<file path="src/rtl/mem_access_unit.sv">
// mem_access_unit
//   Sequential load/store unit sitting between the MEM stage and an Avalon-MM
//   data bus. One request is accepted at a time. Each request becomes one bus
//   beat, or two beats when the datum crosses a bus-word boundary. Load data is
//   assembled low byte first and then formatted: sign/zero extension, or the
//   LWL/LWR merge with rt. All bus outputs are registered and held while
//   waitrequest is high.
// Ports
//   i_clk, i_reset        clock, synchronous active-high reset
//   i_req_valid/o_req_ready, i_req_op/addr/rt   request handshake and fields
//   o_rsp_valid/data/err  one-cycle completion pulse with load result / error
//   o_avm_*               Avalon master: address, read, write, byteenable, writedata
//   i_avm_readdata, i_avm_waitrequest   Avalon read data and stall
module mem_access_unit #(
    parameter int DATA_WIDTH       = 32,
    parameter int ADDR_WIDTH       = 32,
    parameter bit ALLOW_MISALIGNED = 1'b1
) (
    input  logic                    i_clk,
    input  logic                    i_reset,
    input  logic                    i_req_valid,
    output logic                    o_req_ready,
    input  logic [3:0]              i_req_op,
    input  logic [ADDR_WIDTH-1:0]   i_req_addr,
    input  logic [31:0]             i_req_rt,
    output logic                    o_rsp_valid,
    output logic [31:0]             o_rsp_data,
    output logic                    o_rsp_err,
    output logic [ADDR_WIDTH-1:0]   o_avm_address,
    output logic                    o_avm_read,
    output logic                    o_avm_write,
    output logic [DATA_WIDTH/8-1:0] o_avm_byteenable,
    output logic [DATA_WIDTH-1:0]   o_avm_writedata,
    input  logic [DATA_WIDTH-1:0]   i_avm_readdata,
    input  logic                    i_avm_waitrequest
);
    localparam int LANES = DATA_WIDTH / 8;
    localparam int OFFW  = $clog2(LANES);

    typedef enum logic [1:0] {S_IDLE, S_BEAT1, S_BEAT2, S_RESP} state_t;

    function automatic logic op_legal(input logic [3:0] op);
        return (op <= 4'd6) || (op >= 4'd8 && op <= 4'd10);
    endfunction

    function automatic int op_size(input logic [3:0] op);
        case (op)
            4'd0, 4'd1, 4'd8: return 1;
            4'd2, 4'd3, 4'd9: return 2;
            default:          return 4;
        endcase
    endfunction

    function automatic logic op_lwlr(input logic [3:0] op);
        return (op == 4'd5) || (op == 4'd6);
    endfunction

    // LWL/LWR always touch the whole 32-bit word holding the address,
    // so their lane offset is word aligned and they never cross.
    function automatic int op_off(input logic [3:0] op, input logic [OFFW-1:0] lo);
        int o;
        o = int'(lo);
        if (op_lwlr(op)) o = o & ~3;
        return o;
    endfunction

    // Datum byte index carried by lane k: beat 1 starts at lane off,
    // beat 2 continues from lane 0 with the bytes beat 1 could not hold.
    function automatic logic [LANES-1:0] beat_be(input int off, input int size, input logic second);
        logic [LANES-1:0] be;
        int idx;
        be = '0;
        for (int k = 0; k < LANES; k++) begin
            idx   = k - off + (second ? LANES : 0);
            be[k] = (idx >= 0) && (idx < size);
        end
        return be;
    endfunction

    function automatic logic [DATA_WIDTH-1:0] beat_wd(input int off, input int size,
                                                      input logic second, input logic [31:0] rt);
        logic [DATA_WIDTH-1:0] wd;
        int idx;
        wd = '0;
        for (int k = 0; k < LANES; k++) begin
            idx = k - off + (second ? LANES : 0);
            if (idx >= 0 && idx < size) wd[8*k +: 8] = rt[8*idx +: 8];
        end
        return wd;
    endfunction

    function automatic logic [31:0] merge(input logic [31:0] ld, input logic [DATA_WIDTH-1:0] rd,
                                          input int off, input int size, input logic second);
        logic [31:0] m;
        int idx;
        m = ld;
        for (int k = 0; k < LANES; k++) begin
            idx = k - off + (second ? LANES : 0);
            if (idx >= 0 && idx < size) m[8*idx +: 8] = rd[8*k +: 8];
        end
        return m;
    endfunction

    function automatic logic [31:0] fmt(input logic [3:0] op, input logic [1:0] b,
                                        input logic [31:0] w, input logic [31:0] rt);
        int          bi;
        logic [31:0] keep;
        bi = int'(b);
        case (op)
            4'd0: return {{24{w[7]}}, w[7:0]};
            4'd1: return {24'd0, w[7:0]};
            4'd2: return {{16{w[15]}}, w[15:0]};
            4'd3: return {16'd0, w[15:0]};
            4'd5: begin
                // word bytes b..0 land in the top of rt; low 3-b rt bytes survive
                keep = (32'h1 << (8 * (3 - bi))) - 32'h1;
                return (w << (8 * (3 - bi))) | (rt & keep);
            end
            4'd6: begin
                // word bytes 3..b land in the bottom of rt; top b rt bytes survive
                keep = ~(32'hFFFF_FFFF >> (8 * bi));
                return (w >> (8 * bi)) | (rt & keep);
            end
            default: return w;
        endcase
    endfunction

    state_t                  r_state;
    logic [3:0]              r_op;
    logic [OFFW-1:0]         r_addr_lo;
    logic [31:0]             r_rt;
    logic [31:0]             r_ld;
    logic                    r_rsp_valid;
    logic                    r_rsp_err;
    logic [31:0]             r_rsp_data;
    logic [ADDR_WIDTH-1:0]   r_avm_address;
    logic                    r_avm_read;
    logic                    r_avm_write;
    logic [LANES-1:0]        r_avm_be;
    logic [DATA_WIDTH-1:0]   r_avm_wd;

    int          w_in_off, w_in_size, w_off, w_size;
    logic        w_in_err, w_cross;
    logic [31:0] w_ld_now, w_fmt;

    assign w_in_off  = op_off(i_req_op, i_req_addr[OFFW-1:0]);
    assign w_in_size = op_size(i_req_op);
    assign w_in_err  = !op_legal(i_req_op) ||
                       (!ALLOW_MISALIGNED && !op_lwlr(i_req_op) &&
                        ((int'(i_req_addr[1:0]) & (w_in_size - 1)) != 0));

    assign w_off    = op_off(r_op, r_addr_lo);
    assign w_size   = op_size(r_op);
    assign w_cross  = (w_off + w_size) > LANES;
    // Load bytes including whatever the beat completing this cycle returns.
    assign w_ld_now = merge(r_ld, i_avm_readdata, w_off, w_size, r_state == S_BEAT2);
    assign w_fmt    = r_op[3] ? 32'd0 : fmt(r_op, r_addr_lo[1:0], w_ld_now, r_rt);

    always_ff @(posedge i_clk) begin
        if (i_reset) begin
            r_state       <= S_IDLE;
            r_op          <= '0;
            r_addr_lo     <= '0;
            r_rt          <= '0;
            r_ld          <= '0;
            r_rsp_valid   <= 1'b0;
            r_rsp_err     <= 1'b0;
            r_rsp_data    <= '0;
            r_avm_address <= '0;
            r_avm_read    <= 1'b0;
            r_avm_write   <= 1'b0;
            r_avm_be      <= '0;
            r_avm_wd      <= '0;
        end else begin
            r_rsp_valid <= 1'b0;
            case (r_state)
                S_IDLE: if (i_req_valid) begin
                    r_op      <= i_req_op;
                    r_addr_lo <= i_req_addr[OFFW-1:0];
                    r_rt      <= i_req_rt;
                    r_ld      <= '0;
                    if (w_in_err) begin
                        r_state     <= S_RESP;
                        r_rsp_valid <= 1'b1;
                        r_rsp_err   <= 1'b1;
                        r_rsp_data  <= '0;
                    end else begin
                        r_state       <= S_BEAT1;
                        r_avm_address <= {i_req_addr[ADDR_WIDTH-1:OFFW], {OFFW{1'b0}}};
                        r_avm_read    <= !i_req_op[3];
                        r_avm_write   <= i_req_op[3];
                        r_avm_be      <= beat_be(w_in_off, w_in_size, 1'b0);
                        r_avm_wd      <= i_req_op[3] ? beat_wd(w_in_off, w_in_size, 1'b0, i_req_rt)
                                                     : '0;
                    end
                end
                S_BEAT1, S_BEAT2: if (!i_avm_waitrequest) begin
                    r_ld <= w_ld_now;
                    if (r_state == S_BEAT1 && w_cross) begin
                        r_state       <= S_BEAT2;
                        r_avm_address <= r_avm_address + ADDR_WIDTH'(LANES);
                        r_avm_be      <= beat_be(w_off, w_size, 1'b1);
                        r_avm_wd      <= r_op[3] ? beat_wd(w_off, w_size, 1'b1, r_rt) : '0;
                    end else begin
                        r_state     <= S_RESP;
                        r_avm_read  <= 1'b0;
                        r_avm_write <= 1'b0;
                        r_avm_be    <= '0;
                        r_avm_wd    <= '0;
                        r_rsp_valid <= 1'b1;
                        r_rsp_err   <= 1'b0;
                        r_rsp_data  <= w_fmt;
                    end
                end
                S_RESP: begin
                    r_state    <= S_IDLE;
                    r_rsp_err  <= 1'b0;
                    r_rsp_data <= '0;
                end
                default: r_state <= S_IDLE;
            endcase
        end
    end

    assign o_req_ready      = (r_state == S_IDLE);
    assign o_rsp_valid      = r_rsp_valid;
    assign o_rsp_data       = r_rsp_data;
    assign o_rsp_err        = r_rsp_err;
    assign o_avm_address    = r_avm_address;
    assign o_avm_read       = r_avm_read;
    assign o_avm_write      = r_avm_write;
    assign o_avm_byteenable = r_avm_be;
    assign o_avm_writedata  = r_avm_wd;
endmodule

</file>
<file path="config.mk">
export PLATFORM = ihp-sg13g2
export DESIGN_NAME = mem_access_unit
export DESIGN_NICKNAME = d
export VERILOG_FILES = /design/src/rtl/mem_access_unit.sv
export SDC_FILE = /design/constraint.sdc
export NUM_CORES = 1
export LEC_CHECK = 0
export BUFFER_PORTS_ARGS = -buffer_cell sg13g2_buf_2
export CAP_MARGIN = 5
export CORE_MARGIN = 20
export CORE_UTILIZATION = 30
export DETAILED_ROUTE_END_ITERATION = 10
export GPL_ROUTABILITY_DRIVEN = 0
export PLACE_DENSITY = 0.48
export SLEW_MARGIN = 20
export SYNTH_ARGS = -nofsm -noshare
export SYNTH_HDL_FRONTEND = slang
export SYNTH_SLANG_ARGS = --single-unit
export TNS_END_PERCENT = 30
</file>
<file path="constraint.sdc">
create_clock -name i_clk -period 1.7 [get_ports i_clk]
set_input_delay 0.085 -clock i_clk [delete_from_list [all_inputs] [get_ports i_clk]]
set_output_delay 0.085 -clock i_clk [all_outputs]
set_load 0.02 [all_outputs]
</file>
==> results.py, run 1 <==
metrics = {
    "floorplanning": {
        "initial_core_util": 0.305,
        "die-height_um": 328,
        "tap_cells": 0,
        "num_rows": 75,
        "coreArea_um2": 81500,
        "design.die.area_um2": 108000,
        "pin_count": 209,
        "die_w_um": 328,
    },
    "sta": {
        "fin_ws_ns": -0.261,
        "slew_violations": 0,
        "drv_fanout": 1,
        "slew_headroom": 0.811,
        "hold_violations": 0,
        "final-setup-viol-count": 59,
        "max_freq_mhz": 510,
        "post-route-period-util": 1.15,
        "min_period_ns": 1.96,
        "fin_worst_skew_ns": 0.0112,
        "rsz0062_at_grt": "yes",
        "hold_slack_ns": 0.0381,
        "worstMarginPinSlew_ns": 0.473,
        "tns_ns": -7.86,
    },
    "worst_setup_path": {
        "path_class": "reg2reg",
        "critPathTopFamily": "compound AO/OA/AOI/OAI gates",
        "critPathLaunchType": "register",
        "slowest_stage": "a221oi_1",
        "critPathMaxStageDelay_ns": 0.31,
        "path_cells": "xor2_1 -> buf_8 -> buf_1 -> a21oi_2 -> nor3_2 -> buf_8 -> buf_8 -> nor4_2 -> buf_2 -> buf_4 -> o21ai_1 -> o21ai_1 -> a221oi_1 -> o21ai_1",
        "arrival_ns": 2.14,
        "cp_max_fo": 8,
        "critPathRequiredTime_ns": 1.87,
        "end_kind": "register",
        "cp.buffers_inverters": 6,
    },
    "finish": {
        "fin_util": 0.436,
        "final_cell_mix": "buf_1, buf_2, nand2_1",
        "final_common_cell": "buf_1",
        "filler_cell_count": 5181,
        "drive_above_1_share": 0.236,
        "final_area_um2": 35500,
        "syn_to_final_growth_pct": 42.7,
        "nets": 2873,
        "diodes": 0,
    },
    "drt": {
        "vias_per_cell": 6.28,
        "routed-wl-metal4_um": 8500,
        "drt_iter0_drc": 1524,
        "dr.pass1.iters": 5,
        "ant_nets": 0,
        "wl_metal2_um": 43100,
        "drc": 0,
        "avgRoutedWirePerCell_um": 34.3,
        "vias": 17500,
        "routed_wl_um": 95400,
        "route.metal3.wl_um": 43500,
    },
    "clock_tree": {
        "numClockSinks": 174,
        "clockBufferDepth": 3,
        "cts_tree": "built",
        "clk_latency_ns": 0.31,
        "root_buffer": "buf_16",
        "clk_pin_slew_ns": 0.02,
        "h-tree-depth": 5,
        "numCtsBuffers": 49,
    },
    "power_and_ir_drop": {
        "total_power_w": 0.0159,
        "vdd_drop_max_mv": 9.57,
        "power_density_nw_per_um2": 448,
        "p_leak_nw": 3090,
    },
    "yosys": {
        "netlist_area_um2": 24900,
        "avgSynthCellArea_um2": 13.2,
        "synth_cells": 1879,
        "synth_seq_cells": 174,
        "yosysSeqAreaShare": 0.343,
        "yosys_warnings": 1,
        "yosysUniqueCellTypes": 39,
    },
    "global_route": {
        "antenna_found_initial": 0,
        "grtUsageTotal": 0.113,
        "grt-ovfl-total": 0,
        "grt_max_degree": 17,
        "grt_pass1_wl_um": 134000,
        "grt_pass1_vias": 17000,
    },
    "place": {
        "place_area_um2": 30700,
        "hpwl_um": 78600,
        "io_buffer_count": 206,
    },
    "outcome": {
        "outcome": "finished, violations left",
        "violations": "max-fanout violations, negative setup slack",
    },
    "worst_hold_path": {
        "hold_path.class": "in2reg",
    },
    "flow_run": {
        "cap_violations": 0,
    },
}
-- worst paths after layout --
kind | from | end | slack, ns | cells after the start
max | r_op[1]$_SDFFE_PP0P_ | o_rsp_data[0]$_SDFFE_PP0P_ | -0.26 | 14
min | i_req_addr[24] | o_avm_address[24]$_SDFFE_PP0P_ | 0.04 | 3
max reg2reg | r_op[1]$_SDFFE_PP0P_ | o_rsp_data[0]$_SDFFE_PP0P_ | -0.26 | 14
min reg2reg | o_rsp_data[26]$_SDFFE_PP0P_ | o_rsp_data[26]$_SDFFE_PP0P_ | 0.29 | 2
-- cell type report --
cell class | count | area, µm² | area share
timing repair buffer | 927 | 9210 | 0.259
tie | 176 | 1280 | 0.0360
multi-input combinational | 1365 | 13700 | 0.387
clock inverter | 14 | 76.2 | 0.00215
inverter | 76 | 445 | 0.0125
sequential | 174 | 8540 | 0.240
clock buffer | 49 | 2220 | 0.0626
-- synthesized netlist by cell type --
master	count	area share
buf_8	19	0.018
or3_1	5	0.0026
a21oi_2	1	0.00058
and4_1	4	0.0023
inv_1	76	0.017
nor2b_1	20	0.0073
xor2_1	2	0.0012
a21o_1	35	0.018
and2_1	31	0.011
nand2b_1	22	0.0080
buf_4	35	0.020
buf_16	3	0.0055
buf_2	57	0.021
nand3_1	69	0.025
or4_1	2	0.0012
nor2_1	200	0.058
nor4_1	16	0.0070
and3_1	13	0.0066
nor3_1	70	0.026
nand2_2	2	0.00088
nor2_2	6	0.0026
nand3b_1	6	0.0031
nand2_1	223	0.065
a22oi_1	132	0.058
mux4_1	1	0.0015
buf_1	148	0.043
mux2_1	52	0.038
tielo	1	0.00029
nor4_2	2	0.0018
dfrbpq_1	174	0.34
xnor2_1	2	0.0012
nand4_1	15	0.0066
a21oi_1	154	0.056
nor3_2	5	0.0033
or2_1	13	0.0047
and3_2	1	0.00051
o21ai_1	175	0.064
tiehi	1	0.00029
a221oi_1	86	0.050
-- per-layer routing --
metal	track usage	up-vias	part of all wire
Metal1	-	8350	-
Metal3	0.189	964	0.46
Metal5	0	-	0.0023
Metal2	0.262	8108	0.45
Metal4	0.0117	32	0.089
-- power by group --
group | internal [W] | switching [W]
Clock | 0.00420 | 0.00170
Sequential | 0.00598 | 0.000166
Combinational | 0.00164 | 0.00221
-- through the flow --
step / setup WS (ns) / std cells
floorplan: 0.00835 / 2053
global placement: -0.408 / 2596
detailed placement: -0.381 / 2596
CTS: -0.173 / 2739
global route: -0.341 / 2781
finish: -0.261 / 2781
-- what timing repair did --
action	4_1_cts	5_1_grt
cloned	0	0
endpoints found under the hold margin	35	0
pin swaps	80	118
gates resized for setup	95	153
setup buffers	51	51
setup endpoints to repair	125	150
hold buffers	35	0
-- cell families (layout without fill, tap and decap cells) --
kind of cell / Yosys count / in the layout / synth area share
compound gates: 583 / 583 / 0.246
other cells: 2 / 176 / 0.000584
mux: 53 / 53 / 0.0395
simple gates: 725 / 725 / 0.244
xor+xnor: 4 / 4 / 0.00234
flops: 174 / 174 / 0.343
buf+inv: 338 / 1066 / 0.125
-- worst reg2reg max path, stage delays in order, from the launching register on --
cell	delay, ns
dfrbpq_2	0.22
xor2_1	0.17
buf_8	0.12
buf_1	0.08
a21oi_2	0.07
nor3_2	0.12
buf_8	0.12
buf_8	0.08
nor4_2	0.03
buf_2	0.10
buf_4	0.09
o21ai_1	0.09
o21ai_1	0.11
a221oi_1	0.31
o21ai_1	0.12
-- registers in the layout, summed over array words and instances (netlist names) --
name / count
o_avm_byteenable: 4
r_ld: 32
o_rsp_err: 1
o_avm_writedata: 32
o_rsp_valid: 1
r_state: 2
r_addr_lo: 2
o_avm_write: 1
o_avm_read: 1
r_rt: 32
o_avm_address: 30
o_rsp_data: 32
r_op: 4
No activity file was read; power rests on OpenSTA's default activity.
==> inputs of run 2 (changes only) <==
BUFFER_PORTS_ARGS = -buffer_cell sg13g2_buf_1   (was -buffer_cell sg13g2_buf_2)
CORE_UTILIZATION = 40   (was 30)
PLACE_DENSITY = 0.61   (was 0.48)
==> run 2 against run 1 <==
Compared with the run above: the flow still finishes with violations (max-fanout violations, negative setup slack); setup slack improved by 0.0040 ns; design area shrank 4.4%; flip-flop and latch count unchanged; total power fell by 12%; hold slack lost 0.00086 ns; clock power fell by 28%; critical path depth decreased by 2; routed wire length is 8.8% lower; utilization is 12 points higher; critical endpoint is now o_rsp_data[19]$_SDFFE_PP0P_.
==> results.py, run 2 (same netlist as run 1, synthesis figures left out) <==
metrics = {
    "outcome": {
        "outcome": "finished, violations left",
        "violations": "max-fanout violations, negative setup slack",
    },
    "clock_tree": {
        "numClockSinks": 174,
        "h-tree-depth": 5,
        "cts_tree": "built",
        "clk_latency_ns": 0.39,
        "clk_pin_slew_ns": 0.03,
        "root_buffer": "buf_8",
        "clockBufferDepth": 3,
        "numCtsBuffers": 49,
    },
    "floorplanning": {
        "coreArea_um2": 61200,
        "initial_core_util": 0.406,
        "design.die.area_um2": 83700,
        "tap_cells": 0,
        "pin_count": 209,
        "die-height_um": 289,
        "num_rows": 65,
        "die_w_um": 289,
    },
    "power_and_ir_drop": {
        "p_leak_nw": 1900,
        "power_switching_w": 0.00369,
        "switching_share": 0.265,
        "power_density_nw_per_um2": 411,
        "vdd_drop_max_mv": 13.5,
        "p_int_w": 0.0102,
        "p_clk_frac": 0.305,
        "p_comb_frac": 0.255,
        "p_seq_frac": 0.440,
    },
    "finish": {
        "multiInputGateArea_um2": 13700,
        "syn_to_final_growth_pct": 36.4,
        "regArea_um2": 8530,
        "drive_above_1_share": 0.130,
        "fin_util": 0.554,
        "diodes": 0,
        "final_cell_mix": "buf_1, nand2_1, nor2_1",
        "nets": 2851,
        "final_common_cell": "buf_1",
        "filler_cell_count": 3571,
    },
    "sta": {
        "slew_violations": 0,
        "slew_headroom": 0.792,
        "final-setup-viol-count": 78,
        "drv_fanout": 1,
        "max_freq_mhz": 511,
        "rsz0062_at_grt": "yes",
        "fin_worst_skew_ns": 0.0163,
        "tns_ns": -7.99,
        "fin_ws_ns": -0.257,
        "post-route-period-util": 1.15,
        "min_period_ns": 1.96,
        "hold_violations": 0,
        "worstMarginPinSlew_ns": 0.522,
    },
    "place": {
        "pre_cts_slack_ns": -0.297,
        "io_buffer_count": 206,
        "hpwl_um": 70800,
    },
    "worst_hold_path": {
        "whs_path_depth": 4,
        "hp-start": "i_req_addr[26]",
        "hold_path.class": "in2reg",
    },
    "global_route": {
        "grt-ovfl-total": 0,
        "grt_max_degree": 17,
        "grt_pass1_wl_um": 126000,
        "grtUsageTotal": 0.132,
        "grt_pass1_vias": 16700,
        "antenna_found_initial": 0,
    },
    "drt": {
        "avgRoutedWirePerCell_um": 31.5,
        "drc": 0,
        "vias": 17600,
        "drt_iter0_drc": 1748,
        "ant_nets": 0,
        "routed_wl_um": 87000,
        "vias_per_cell": 6.39,
        "dr.pass1.iters": 5,
    },
    "worst_setup_path": {
        "reg2reg_from": "r_op[1]$_SDFFE_PP0P_",
        "worstSetupStartpoint": "r_op[1]$_SDFFE_PP0P_",
        "path_class": "reg2reg",
        "critPathLaunchType": "register",
        "critPathRequiredTime_ns": 1.95,
        "end_kind": "register",
        "worstRegToRegCells": 12,
        "arrival_ns": 2.20,
        "cp_max_fo": 8,
    },
    "flow_run": {
        "cap_violations": 0,
    },
}
[run 2: what timing repair did]
action,CTS,global route
hold buffers,61,0
resized for setup,91,91
pin swaps,85,80
hold endpoints to repair,61,0
setup buffers,47,30
setup endpoints to repair,108,134
[run 2: layout make-up]
class / instances / share of cell area
tie cells: 176 / 0.0376
clock inverters: 14 / 0.00225
multi-input cells: 1365 / 0.403
repair buffers: 905 / 0.249
inverters: 76 / 0.0127
flip-flops and latches: 174 / 0.251
clock buffers: 49 / 0.0443
[run 2: critical path, cell delays in order, from the launching register on]
cell      delay [ns]
dfrbpq_2        0.22
xor2_1          0.17
buf_2           0.14
o21ai_1         0.12
buf_4           0.16
buf_1           0.08
nand3_1         0.04
nand3b_1        0.17
a221oi_1        0.22
buf_2           0.15
a221oi_1        0.09
a221oi_1        0.16
a221oi_1        0.10
[run 2: per-layer routing]
layer,global-route usage,routed length (µm),part of all wire
Metal2,0.310,38100,0.44
Metal3,0.213,38700,0.44
Metal4,0.0124,9400,0.11
Metal5,0.00159,809,0.0093
[run 2: path summary, 6_finish.rpt]
kind | end | slack (ns)
worst max register to register | o_rsp_data[19]$_SDFFE_PP0P_ | -0.26
worst max-delay path | o_rsp_data[19]$_SDFFE_PP0P_ | -0.26
worst min-delay path | o_avm_address[26]$_SDFFE_PP0P_ | 0.04
worst min register to register | o_rsp_data[26]$_SDFFE_PP0P_ | 0.28
[run 2: power groups by stage]
| stage | clock [W] | sequential (W) | combinational, W |
|---|---|---|---|
| CTS | 0.00430 | 0.00613 | 0.00333 |
| floorplan | 0 | 0.00623 | 0.00174 |
| finish | 0.00425 | 0.00613 | 0.00355 |
| detailed placement | 0 | 0.00618 | 0.00311 |
| global route | 0.00448 | 0.00616 | 0.00380 |
| global placement | 0 | 0.00617 | 0.00307 |
[run 2: per-stage QoR]
stage	instance area (µm²)	cells	power (W)	hold slack [ns]
floorplan	26100	2053	0.00798	0.191
global placement	29900	2572	0.00924	0.269
detailed placement	29900	2572	0.00928	0.274
CTS	33300	2740	0.0138	0.00570
global route	33900	2759	0.0144	0.0323
finish	33900	2759	0.0139	0.0372
==> inputs of run 3 (changes only) <==
CORE_MARGIN = default   (was 20)
==> run 3 against run 2 <==
Compared with the run above: the flow still finishes with violations (max-fanout violations, negative setup slack); non-clock buffer count fell by 6; first-iteration DRC count up 6.5%; combinational power increased by 2%; sequential power about the same; maximum frequency up 0.19%; flip-flop and latch count stayed put; critical path depth rose by 1; critical endpoint is now o_rsp_data[22]$_SDFFE_PP0P_.
==> results.py, run 3 (same netlist as run 1, synthesis figures left out) <==
metrics = {
    "outcome": {
        "outcome": "finished, violations left",
        "violations": "max-fanout violations, negative setup slack",
    },
    "place": {
        "hpwl_um": 70500,
        "io_buffer_count": 206,
        "dp_cells": 2545,
        "pre_cts_slack_ns": -0.379,
    },
    "sta": {
        "fin_worst_skew_ns": 0.0167,
        "hold_slack_ns": 0.0317,
        "hold_violations": 0,
        "slew_violations": 0,
        "max_freq_mhz": 512,
        "min_period_ns": 1.95,
        "worstMarginPinSlew_ns": 0.443,
        "fin_ws_ns": -0.253,
        "slew_headroom": 0.823,
        "drv_fanout": 1,
        "final-setup-viol-count": 51,
        "rsz0062_at_grt": "yes",
        "post-route-period-util": 1.15,
    },
    "floorplanning": {
        "coreArea_um2": 61100,
        "num_rows": 65,
        "pin_count": 209,
        "die_w_um": 284,
        "die-height_um": 284,
        "design.die.area_um2": 80900,
        "tap_cells": 0,
        "initial_core_util": 0.407,
    },
    "power_and_ir_drop": {
        "vdd_drop_max_mv": 12.1,
        "power_density_nw_per_um2": 412,
        "p_leak_nw": 1890,
    },
    "drt": {
        "dr.pass1.iters": 5,
        "ant_nets": 0,
        "routed_wl_um": 88100,
        "avgRoutedWirePerCell_um": 32.0,
        "vias_per_cell": 6.43,
        "drt_iter0_drc": 1862,
        "vias": 17700,
        "drc": 0,
    },
    "clock_tree": {
        "root_buffer": "buf_8",
        "numClockSinks": 174,
        "cts_tree": "built",
        "numCtsBuffers": 49,
        "clk_latency_ns": 0.39,
        "clk_pin_slew_ns": 0.03,
        "h-tree-depth": 5,
        "clockBufferDepth": 3,
    },
    "finish": {
        "filler_cell_count": 3517,
        "final_cell_mix": "buf_1, nand2_1, nor2_1",
        "fin_cells": 2753,
        "diodes": 0,
        "syn_to_final_growth_pct": 37.3,
        "drive_above_1_share": 0.146,
        "final_common_cell": "buf_1",
        "nets": 2845,
    },
    "worst_setup_path": {
        "end_kind": "register",
        "path_class": "reg2reg",
        "critPathRequiredTime_ns": 1.95,
        "cpMostUsedCell": "buf_2",
        "critPathLaunchType": "register",
        "slowest_stage": "or4_1",
        "path_cells": "xor2_1 -> buf_2 -> o21ai_1 -> buf_2 -> buf_2 -> a21oi_2 -> or4_1 -> a22oi_1 -> buf_4 -> buf_1 -> a21oi_1 -> a221oi_1 -> or2_1",
        "critPathMaxStageDelay_ns": 0.23,
        "arrival_ns": 2.21,
        "cp_max_fo": 6,
    },
    "global_route": {
        "grt_pass1_vias": 16900,
        "grtUsageTotal": 0.137,
        "grt_pass1_wl_um": 125000,
        "antenna_found_initial": 0,
        "grt_max_degree": 17,
        "grt-ovfl-total": 0,
    },
    "worst_hold_path": {
        "hold_path.class": "in2reg",
    },
    "flow_run": {
        "cap_violations": 0,
    },
}
-- run 3: cell count changes in the layout (fill, tap and decap cells not counted), moves of 2 or more --
cell | previous run | this run
buf_4 | 29 | 46
buf_8 | 85 | 83
dlygate4sd3_1 | 61 | 59
nand2_1 | 213 | 203
a21oi_2 | 20 | 24
nand2_2 | 12 | 22
a21oi_1 | 135 | 131
nor4_2 | 13 | 10
nor2_2 | 16 | 29
nor2_1 | 190 | 177
buf_2 | 126 | 122
nor4_1 | 5 | 8
buf_1 | 636 | 618
buf_16 | 17 | 20
-- run 3: layout make-up --
type / count / area [µm²] / area share
repair buffers: 899 / 8580 / 0.251
inverters: 76 / 432 / 0.0127
tie cells: 176 / 1280 / 0.0374
clock inverters: 14 / 76.2 / 0.00223
multi-input cells: 1365 / 13700 / 0.402
clock buffers: 49 / 1500 / 0.0441
flip-flops and latches: 174 / 8530 / 0.250
-- run 3: report_power, final --
part	switching (W)	internal, W	total [W]
sequential	0.000173	0.00596	0.00614
clock	0.00147	0.00282	0.00430
combinational	0.00214	0.00149	0.00363
-- run 3: per-layer routing --
metal,part of all wire,up-vias,routed length [µm],GRT usage
Metal1,-,8293,-,-
Metal2,0.44,8107,38500,0.318
Metal3,0.44,1222,39000,0.221
Metal4,0.11,73,10000,0.0195
Metal5,0.0069,-,605,0.000726
-- run 3: path summary, 6_finish.rpt --
kind                                    from                        endpoint  slack (ns)  cells after the start
hold / removal                i_req_addr[14]  o_avm_address[14]$_SDFFE_PP0P_        0.03                      5
hold reg to reg   o_rsp_data[4]$_SDFFE_PP0P_      o_rsp_data[4]$_SDFFE_PP0P_        0.28                      2
setup reg to reg        r_op[0]$_SDFFE_PP0P_     o_rsp_data[22]$_SDFFE_PP0P_       -0.25                     13
setup / recovery        r_op[0]$_SDFFE_PP0P_     o_rsp_data[22]$_SDFFE_PP0P_       -0.25                     13
-- run 3: what timing repair did --
item                                    CTS  global route
resized for setup                        83           165
setup buffers                            54            44
hold endpoints to repair                 59             0
hold buffers                             59             0
pin swaps                                83           123
endpoints found under the setup margin  120           150
-- run 3: worst max-delay path, delay by kind of cell (launching register included) --
kind | cells | cell delay [ns]
buffers and inverters | 5 | 0.60
AOI/OAI and AO/OA | 5 | 0.53
and+or+nand+nor | 2 | 0.36
DFF | 1 | 0.21
xor gates and xnor gates | 1 | 0.14
-- run 3: metrics by stage --
step	total power [W]	TNS [ns]	cell area [µm²]	utilization
final	0.0141	-7.17	34100	0.559
after global routing	0.0146	-12.12	34100	0.559
after CTS	0.0138	-5.68	33000	0.540
after detailed placement	0.00926	-17.07	29700	0.486
after global placement	0.00922	-13.02	29700	0.486
after floorplan	0.00798	0	26100	-
